File: config.mk
export PLATFORM = asap7
export DESIGN_NAME = mode_counter_flat
export DESIGN_NICKNAME = d
export VERILOG_FILES = /design/src/rtl/mode_counter_if.sv /design/src/rtl/mode_counter.sv /design/src/flat_wrapper.sv
export SDC_FILE = /design/constraint.sdc
export NUM_CORES = 1
export LEC_CHECK = 0
export BUFFER_PORTS_ARGS = -buffer_cell BUFx2_ASAP7_75t_R
export CAP_MARGIN = 20
export CORE_AREA = 1.2 1.2 7.9 8.1
export CORNER = BC
export CTS_CLUSTER_DIAMETER = 30
export DETAILED_ROUTE_END_ITERATION = 16
export DIE_AREA = 0 0 9.1 9.3
export PLACE_DENSITY = 0.62
export REMOVE_ABC_BUFFERS = 1
export SYNTH_ARGS = -nofsm -noshare
export SYNTH_HDL_FRONTEND = slang
export SYNTH_SLANG_ARGS = --single-unit
File: constraint.sdc
# times in ps, capacitances in fF
create_clock -name clk -period 210 [get_ports clk]
set_input_delay 42 -clock clk [delete_from_list [all_inputs] [get_ports clk]]
set_output_delay 42 -clock clk [all_outputs]
set_load 2 [all_outputs]
File: src/rtl/mode_counter_if.sv
// Command/status bundle between a controller (master) and the mode_counter (slave).
// WIDTH must match the WIDTH of the mode_counter it is bound to.
interface mode_counter_if #(
    parameter int WIDTH = 8
);
    logic             en;
    logic [2:0]       mode;
    logic [WIDTH-1:0] load_val;
    logic [WIDTH-1:0] count;
    logic             wrap;
    logic             ovf;
    logic             at_max;
    logic             at_zero;

    modport master (
        output en, mode, load_val,
        input  count, wrap, ovf, at_max, at_zero
    );

    modport slave (
        input  en, mode, load_val,
        output count, wrap, ovf, at_max, at_zero
    );
endinterface

File: src/rtl/mode_counter.sv
// Parametrised multi-mode counter register: one command per enabled cycle, registered result.
// Optional feature macro MODE_COUNTER_SATURATE_EN: INC/DEC clamp at the range bounds instead of wrapping.
module mode_counter #(
    parameter int               WIDTH = 8,
    parameter int               STEP  = 1,
    parameter logic [WIDTH-1:0] INIT  = '0
) (
    input logic            clk,
    input logic            rst,
    mode_counter_if.slave  bus
);

    typedef enum logic [2:0] {
        MODE_INC   = 3'd0,
        MODE_ROTL  = 3'd1,
        MODE_DEC   = 3'd2,
        MODE_ROTR  = 3'd3,
        MODE_LOAD  = 3'd4,
        MODE_HOLD  = 3'd5,
        MODE_SHL   = 3'd6,
        MODE_CLEAR = 3'd7
    } modeT;

    localparam logic [WIDTH:0]   STEP_EXT = (WIDTH + 1)'(STEP);
    localparam logic [WIDTH-1:0] MAX_VAL  = '1;

    logic [WIDTH-1:0] countQ;
    logic             wrapQ;
    logic             ovfQ;

    logic [WIDTH:0]   incSum;
    logic [WIDTH:0]   decDiff;
    logic             incCarry;
    logic             decBorrow;

    logic [WIDTH-1:0] nextCount;
    logic             crossing;
    logic             clearOvf;
    modeT             cmd;

    assign cmd = modeT'(bus.mode);

    // The extra top bit of the widened sum is the carry (INC) or borrow (DEC).
    assign incSum    = {1'b0, countQ} + STEP_EXT;
    assign decDiff   = {1'b0, countQ} - STEP_EXT;
    assign incCarry  = incSum[WIDTH];
    assign decBorrow = decDiff[WIDTH];

    always_comb begin
        nextCount = countQ;
        crossing  = 1'b0;
        clearOvf  = 1'b0;
        if (bus.en) begin
            case (cmd)
                MODE_INC: begin
                    crossing = incCarry;
`ifdef MODE_COUNTER_SATURATE_EN
                    nextCount = incCarry ? MAX_VAL : incSum[WIDTH-1:0];
`else
                    nextCount = incSum[WIDTH-1:0];
`endif
                end
                MODE_DEC: begin
                    crossing = decBorrow;
`ifdef MODE_COUNTER_SATURATE_EN
                    nextCount = decBorrow ? '0 : decDiff[WIDTH-1:0];
`else
                    nextCount = decDiff[WIDTH-1:0];
`endif
                end
                MODE_ROTL:  nextCount = {countQ[WIDTH-2:0], countQ[WIDTH-1]};
                MODE_ROTR:  nextCount = {countQ[0], countQ[WIDTH-1:1]};
                MODE_SHL:   nextCount = {countQ[WIDTH-2:0], 1'b0};
                MODE_LOAD: begin
                    nextCount = bus.load_val;
                    clearOvf  = 1'b1;
                end
                MODE_CLEAR: begin
                    nextCount = INIT;
                    clearOvf  = 1'b1;
                end
                MODE_HOLD:  nextCount = countQ;
                default:    nextCount = countQ;
            endcase
        end
    end

    // wrap is recomputed every cycle so it can never linger past the crossing command.
    always_ff @(posedge clk or negedge rst) begin
        if (!rst) begin
            countQ <= INIT;
            wrapQ  <= 1'b0;
            ovfQ   <= 1'b0;
        end else begin
            countQ <= nextCount;
            wrapQ  <= crossing;
            if (clearOvf) begin
                ovfQ <= 1'b0;
            end else if (crossing) begin
                ovfQ <= 1'b1;
            end
        end
    end

    assign bus.count   = countQ;
    assign bus.wrap    = wrapQ;
    assign bus.ovf     = ovfQ;
    assign bus.at_max  = (countQ == MAX_VAL);
    assign bus.at_zero = (countQ == '0);

endmodule

File: src/flat_wrapper.sv
// flat-port wrapper written by rule: the top's interface ports become plain ports
module mode_counter_flat 
#(
    parameter int               WIDTH = 8,
    parameter int               STEP  = 1,
    parameter logic [WIDTH-1:0] INIT  = '0
)
  (clk, rst, bus_en, bus_mode, bus_load_val, bus_count, bus_wrap, bus_ovf, bus_at_max, bus_at_zero);
  mode_counter_if #(.WIDTH(WIDTH)) bus_i ();
  input logic clk;
  input logic rst;
  input wire logic [$bits(bus_i.en)-1:0] bus_en;
  input wire logic [$bits(bus_i.mode)-1:0] bus_mode;
  input wire logic [$bits(bus_i.load_val)-1:0] bus_load_val;
  output wire logic [$bits(bus_i.count)-1:0] bus_count;
  output wire logic [$bits(bus_i.wrap)-1:0] bus_wrap;
  output wire logic [$bits(bus_i.ovf)-1:0] bus_ovf;
  output wire logic [$bits(bus_i.at_max)-1:0] bus_at_max;
  output wire logic [$bits(bus_i.at_zero)-1:0] bus_at_zero;
  assign bus_i.en = bus_en;
  assign bus_i.mode = bus_mode;
  assign bus_i.load_val = bus_load_val;
  assign bus_count = bus_i.count;
  assign bus_wrap = bus_i.wrap;
  assign bus_ovf = bus_i.ovf;
  assign bus_at_max = bus_i.at_max;
  assign bus_at_zero = bus_i.at_zero;
  mode_counter #(.WIDTH(WIDTH), .STEP(STEP), .INIT(INIT)) u_core (.clk(clk), .rst(rst), .bus(bus_i));
endmodule
==> results.yml, run 1 <==
synth:
  async_reset_ff_share_pct: 100
  yosysSeqAreaShare_pct: 21.8
  yosys_warnings: 1
  synth_area_per_cell_um2: 0.122
  syn_area_um2: 17.4
  ys_ff_latch: 10
  syn_inst: 143
  ys.flop_type: "DFFASRHQNx1"
  ys_types: 34
drt:
  wl_m2_um: 145
  wire_per_inst_um: 1.76
  drc: 0
  first_pass_iters: 4
  drt-vias-per-instance: 6.72
  antenna_left: 0
  wl_m4_um: 44
  route.m3.wl_um: 208
  via_count: 1558
  routed_wl_um: 408
  drt_iter0_drc: 24
grt:
  track_usage_pct: 5.89
  grt_pass1_vias: 1404
  grt_overflow: 0
  grt_max_degree: 12
  grt_pass1_wl_um: 636
cells_and_area:
  syn_to_final_growth_pct: 23.2
  layout.nets: 197
  fillers: 240
  diodes: 0
  instances_no_fill: 232
  layout-drive-gt1-share_pct: 39.6
  fin_area_um2: 21.4
clock_tree:
  numCtsBuffers: 3
  clock-sinks: 10
  clock_latency_ps: 31
  htree_levels: 1
  clock-root-buffer: "BUFx2"
  clkTransAtPathRegs_ps: 16
  tritoncts: "built"
  clock_path_buffers: 2
placement:
  port_buffers: 25
  placed_cell_area_um2: 20.8
  dp_cells: 225
  dp_hpwl_um: 327
  place_congestion: 0.530
worst_hold_path:
  hold_path_class: "input pin to asynchronous set/reset pin"
critical_path:
  crit_path_top_delay_cell: "DFFASRHQNx1"
  crit_path_frequent_cell: "AND4x2"
  crit_path_start_kind: "flip-flop"
  crit_type: "flip-flop to primary output"
  cp_data_arrival_time_ps: 164
  worstPathMaxFanout: 3
  ff2ff_setup_slack_ps: 24
  crit_buf_inv: 1
  path_cells: "AND4x2 -> AND4x2 -> AND2x4 -> BUFx2"
  crit_start: "u_core.bus.count[1]"
  crit_family: "simple AND/OR/NAND/NOR gates"
  end_kind: "primary output"
  critPathRequiredTime_ps: 168
  max_stage_delay_ps: 46
  rr_startpoint: "u_core.bus.count[2]"
timing:
  hold_violations: 0
  grt_setup_unrepaired: "no"
  relSlewSlack_pct: 82.9
  worst-slew-pin-transition_ps: 54.8
  period_needed_ps: 206
  finalSetupTns_ps: 0
  finClkSkew_ps: 2.16
  setup_viol: 0
  slew_violations: 0
  min_period_over_period_pct: 98.1
  fmax_mhz: 4850
floorplan:
  coreArea_um2: 44.8
  start_util_pct: 38.8
  ios: 26
  rows: 25
  die_h_um: 9.30
  die_w_um: 9.10
  dieArea_um2: 84.6
status:
  status: "completed"
power:
  irDropWorstVdd_mv: 3.31
  powerDensity_nw_per_um2: 16200
  p_leak_uw: 0.0109
run:
  drv_cap: 0
cells in the mapped netlist, types with 2 or more instances:
cell / count / area share [%]
OR2x2: 2 / 1.0
OA211x2: 7 / 4.7
DFFASRHQNx1: 10 / 22
AO221x1: 3 / 2.5
AND2x2: 2 / 1.0
OR4x1: 2 / 1.2
AND5x1: 3 / 2.0
AND3x1: 9 / 4.5
NAND2x1: 4 / 2.0
AND4x1: 5 / 2.9
OR3x1: 9 / 4.5
BUFx6f: 4 / 3.4
AO31x2: 2 / 2.7
OAI21x1: 4 / 2.7
XNOR2x2: 3 / 2.8
NOR2x1: 4 / 2.0
AOI211x1: 8 / 8.0
AOI21x1: 4 / 2.7
OA21x2: 5 / 2.9
BUFx2: 8 / 3.4
BUFx3: 3 / 1.5
AO21x1: 9 / 4.5
INVx1: 20 / 5.0
AOI22x1: 2 / 1.7
AND4x2: 2 / 1.3
state kept, by name (all words and copies together) (netlist names):
| signal | flops |
|---|---|
| u_core.bus.count | 8 |
| u_core.bus.ovf | 1 |
| u_core.bus.wrap | 1 |
cell type report:
| type | instances | area [µm²] | area share (%) |
|---|---|---|---|
| tie cells | 10 | 0.437 | 2.04 |
| well taps | 50 | 1.46 | 6.80 |
| inverters | 20 | 0.875 | 4.08 |
| clock buffers | 4 | 0.394 | 1.84 |
| multi-input cells | 97 | 11.3 | 52.5 |
| flip-flops and latches | 10 | 3.79 | 17.7 |
| repair buffers | 41 | 3.22 | 15.0 |
cell usage in the layout, fill, tap and decap left out, drive strengths merged, types with 4 or more instances in the layout:
cell / netlist / layout
NOR2: 4 / 4
BUF: 15 / 45
INV: 20 / 20
AND4: 7 / 7
OA211: 7 / 7
OR3: 9 / 9
AND3: 9 / 9
NAND2: 4 / 4
AOI21: 4 / 4
OAI21: 4 / 4
OA21: 5 / 5
TIEHI: 1 / 10
AOI211: 8 / 8
DFFASRHQN: 10 / 10
AO21: 9 / 9
timing repair:
item                       CTS  global route
hold buffers                 0             0
setup buffers                2             1
resized for setup            0             0
setup endpoints to repair    1             1
gates cloned                 0             0
pin swaps                    1             2
report_power, final:
part           leakage (µW)  internal (µW)  total [µW]  switching [µW]
clock              0.000283           40.4        68.2            27.8
combinational       0.00952           88.9         193             104
sequential          0.00114           74.2        86.3            12.2
total                0.0109            203         348             144
logic make-up after synthesis:
group / synth area share [%]
AO/OA/AOI/OAI: 36.1
buffers and inverters: 13.2
flip-flops: 21.8
AND/OR/NAND/NOR: 25.0
XOR/XNOR: 3.69
other: 0.251
final timing paths:
kind	cells past startpoint	to
max reg2reg	6	u_core.bus.count[5]
min in group clk	2	u_core.bus.wrap
max	4	bus_at_zero
min reg2reg	2	u_core.bus.ovf
max in group asynchronous	1	u_core.bus.count[1]
min	1	u_core.bus.wrap
per-stage QoR:
| stage | power (µW) | setup WS [ps] | hold slack [ps] | utilization [%] |
|---|---|---|---|---|
| final | 348 | 3.90 | 9.81 | 47.8 |
| after global placement | 276 | 11.0 | 46.7 | 46.4 |
| after floorplan | 218 | 14.8 | 25.1 | - |
| after global routing | 359 | 0.602 | 10.2 | 47.8 |
| after CTS | 347 | 1.08 | 10.4 | 47.6 |
| after detailed placement | 277 | 8.09 | 46.7 | 46.4 |
per-layer routing:
| layer | part of all wire, % | track usage (%) | vias up |
|---|---|---|---|
| M1 | - | - | 588 |
| M2 | 36 | 12.7 | 862 |
| M3 | 51 | 12.1 | 91 |
| M4 | 11 | 2.55 | 15 |
| M5 | 2.5 | 1.14 | 2 |
| M6 | 0 | 0 | 0 |
| M7 | 0 | 0 | - |
No activity file was read; power rests on OpenSTA's default activity.
==> run 2: changes to the inputs <==
- ABC_AREA: unset -> 1
- CORE_AREA: 1.2 1.2 7.9 8.1 -> 1.2 1.2 10 10.2
- DIE_AREA: 0 0 9.1 9.3 -> 0 0 11.2 11.4
- PLACE_DENSITY: 0.62 -> 0.44
==> run 2 against run 1 <==
Compared with the run above: first-iteration DRC count is 29% lower; final cell count is 15% higher; maximum frequency is 1.0% higher; power is 0.61% higher; clock power is 36% lower; global-route usage is 1.8 points lower; non-clock buffer count is 6 higher; sequential cell count stayed put; hold slack better by 3.2 ps; worst setup slack better by 2.0 ps; core utilization is 16 points lower.
==> results.yml, run 2 <==
status:
  status: "completed"
synth:
  netlist.area_leader.share_pct: 20.5
  async_reset_ff_share_pct: 100
  syn_area_um2: 18.5
  ys_ff_latch: 10
  yosysSeqAreaShare_pct: 20.5
  synth_common_cells: "NAND2x1 (21), AOI21x1 (19), NOR2x1 (17), INVx1 (11)"
  syn_inst: 152
  yosys_warnings: 1
  ys_types: 28
  synth_area_leaders: "DFFASRHQNx1 (20%), AOI21x1 (12%), NAND2x1 (9.9%)"
  ys.flop_type: "DFFASRHQNx1"
  synth_area_per_cell_um2: 0.122
  synth.most_common_cell: "NAND2x1"
  yosys.area.top_type: "DFFASRHQNx1"
cells_and_area:
  seq_area_um2: 3.79
  mostFrequentLayoutCells: "BUFx2 (27), BUFx3 (22), NAND2x1 (21), AOI21x1 (19), NOR2x1 (17)"
  layout.nets: 219
  syn_to_final_growth_pct: 28.6
  diodes: 0
  multi_input_area_um2: 12.7
  layout_commonest_cell: "BUFx2"
  layout-drive-gt1-share_pct: 40.9
  fillers: 400
  fin_util_pct: 31.5
  largest_reg_flops: 8
critical_path:
  end_kind: "primary output"
  worstPathMaxFanout: 3
  max_stage_delay_ps: 57
  cp_data_arrival_time_ps: 162
  crit_buf_inv: 1
  crit_path_start_kind: "flip-flop"
  crit_path_top_delay_cell: "DFFASRHQNx1"
  path_cells: "NAND2x2 -> NOR2x2 -> NAND2x2 -> NOR2x2 -> BUFx3"
  crit_type: "flip-flop to primary output"
  critPathRequiredTime_ps: 168
  crit_family: "simple AND/OR/NAND/NOR gates"
grt:
  track_usage_pct: 4.14
  grt_overflow: 0
  grt_pass1_wl_um: 675
  grt_max_degree: 11
  grt_pass1_vias: 1355
clock_tree:
  tritoncts: "built"
  htree_levels: 1
  clock-sinks: 10
  clkTransAtPathRegs_ps: 14
  clock_path_buffers: 2
  numCtsBuffers: 3
  clock_latency_ps: 29
  clock-root-buffer: "BUFx2"
power:
  irDropWorstVdd_mv: 2.19
  powerDensity_nw_per_um2: 14700
  p_leak_uw: 0.0133
floorplan:
  dieArea_um2: 128
  die_h_um: 11.4
  coreArea_um2: 75.6
  die_w_um: 11.2
  rows: 32
  ios: 26
  start_util_pct: 24.5
drt:
  wl_m2_um: 176
  route.m3.wl_um: 202
  wire_per_inst_um: 1.57
  antenna_left: 0
  routed_wl_um: 418
  drc: 0
  via_count: 1411
  drt_iter0_drc: 17
  drt-vias-per-instance: 5.28
  wl_m4_um: 26
  first_pass_iters: 3
run:
  drv_cap: 0
timing:
  slew_violations: 0
  setup_viol: 0
  hold_violations: 0
  fmax_mhz: 4900
  period_needed_ps: 204
  worst-slew-pin-transition_ps: 57.1
  relSlewSlack_pct: 82.2
  grt_setup_unrepaired: "yes"
  min_period_over_period_pct: 97.2
  fin_ws_ps: 5.94
  finClkSkew_ps: 1.39
placement:
  place_congestion: 0.519
  place_ws_ps: 18.4
  dp_hpwl_um: 342
  port_buffers: 25
worst_hold_path:
  hold_path_class: "input pin to asynchronous set/reset pin"
[run 2: where the power goes]
part / internal (µW) / switching [µW]
clock network: 19.3 / 24.6
logic: 90.5 / 128
registers: 72.9 / 14.6
total: 183 / 167
[run 2: logic make-up after synthesis]
group           Yosys count  share of synthesized area [%]
simple gates             76                           42.4
compound gates           38                           25.4
buf+inv                  26                           10.6
flops                    10                           20.5
xor+xnor                  1                          0.865
other cells               1                          0.236
[run 2: per-stage QoR]
step                      hold WS, ps  cell area [µm²]  setup TNS, ps  total power (µW)  instances
final                            13.0             23.8              0               350        267
after global routing             12.3             23.8          -1.06               368        267
after CTS                        12.7             23.3              0               350        261
after detailed placement         39.6             22.2              0               288        249
after global placement           39.3             22.2              0               289        249
after floorplan                  25.1             17.9              0               238        153
[run 2: worst reg2reg max path: stages (launching register included)]
cell         delay (ps)
DFFASRHQNx1          57
NAND2x2              20
BUFx3                19
NOR2x1               16
NOR2x1               11
OAI21x1               8
NAND2x1              13
NOR2x1               11
AOI21x1              10
[run 2: final cells by class]
type / instances / share of cell area, %
multi-input combinational: 115 / 53.4
timing repair buffer: 47 / 16.0
sequential: 10 / 15.9
tap: 64 / 7.83
inverter: 18 / 4.10
tie: 10 / 1.83
clock buffer: 3 / 0.917
[run 2: final timing paths]
| kind | start | endpoint | slack, ps | cells after the start |
|---|---|---|---|---|
| worst max-delay path | u_core.bus.count[1] | bus_at_zero | 6 | 5 |
| worst min-delay path | rst | u_core.bus.count[5] | 13 | 1 |
| worst max register to register | u_core.bus.count[1] | u_core.bus.count[4] | 31 | 8 |
| worst min register to register | u_core.bus.ovf | u_core.bus.ovf | 40 | 1 |
| max in group asynchronous | rst | u_core.bus.count[0] | 187 | 1 |
| min in group clk | bus_en | u_core.bus.wrap | 26 | 3 |
[run 2: repair_timing]
action | CTS | global route
setup endpoints to repair | 2 | 2
gates resized for setup | 0 | 1
setup buffers | 9 | 6
pin swaps | 3 | 5
hold buffers | 0 | 0
[run 2: routing by layer]
metal | vias to the layer above | share of wire [%] | GRT usage, %
M1 | 585 | - | -
M2 | 762 | 42 | 9.63
M3 | 50 | 48 | 8.04
M4 | 14 | 6.2 | 1.42
M5 | 0 | 2.9 | 0.980
M6 | 0 | 0 | 0
M7 | - | 0 | 0
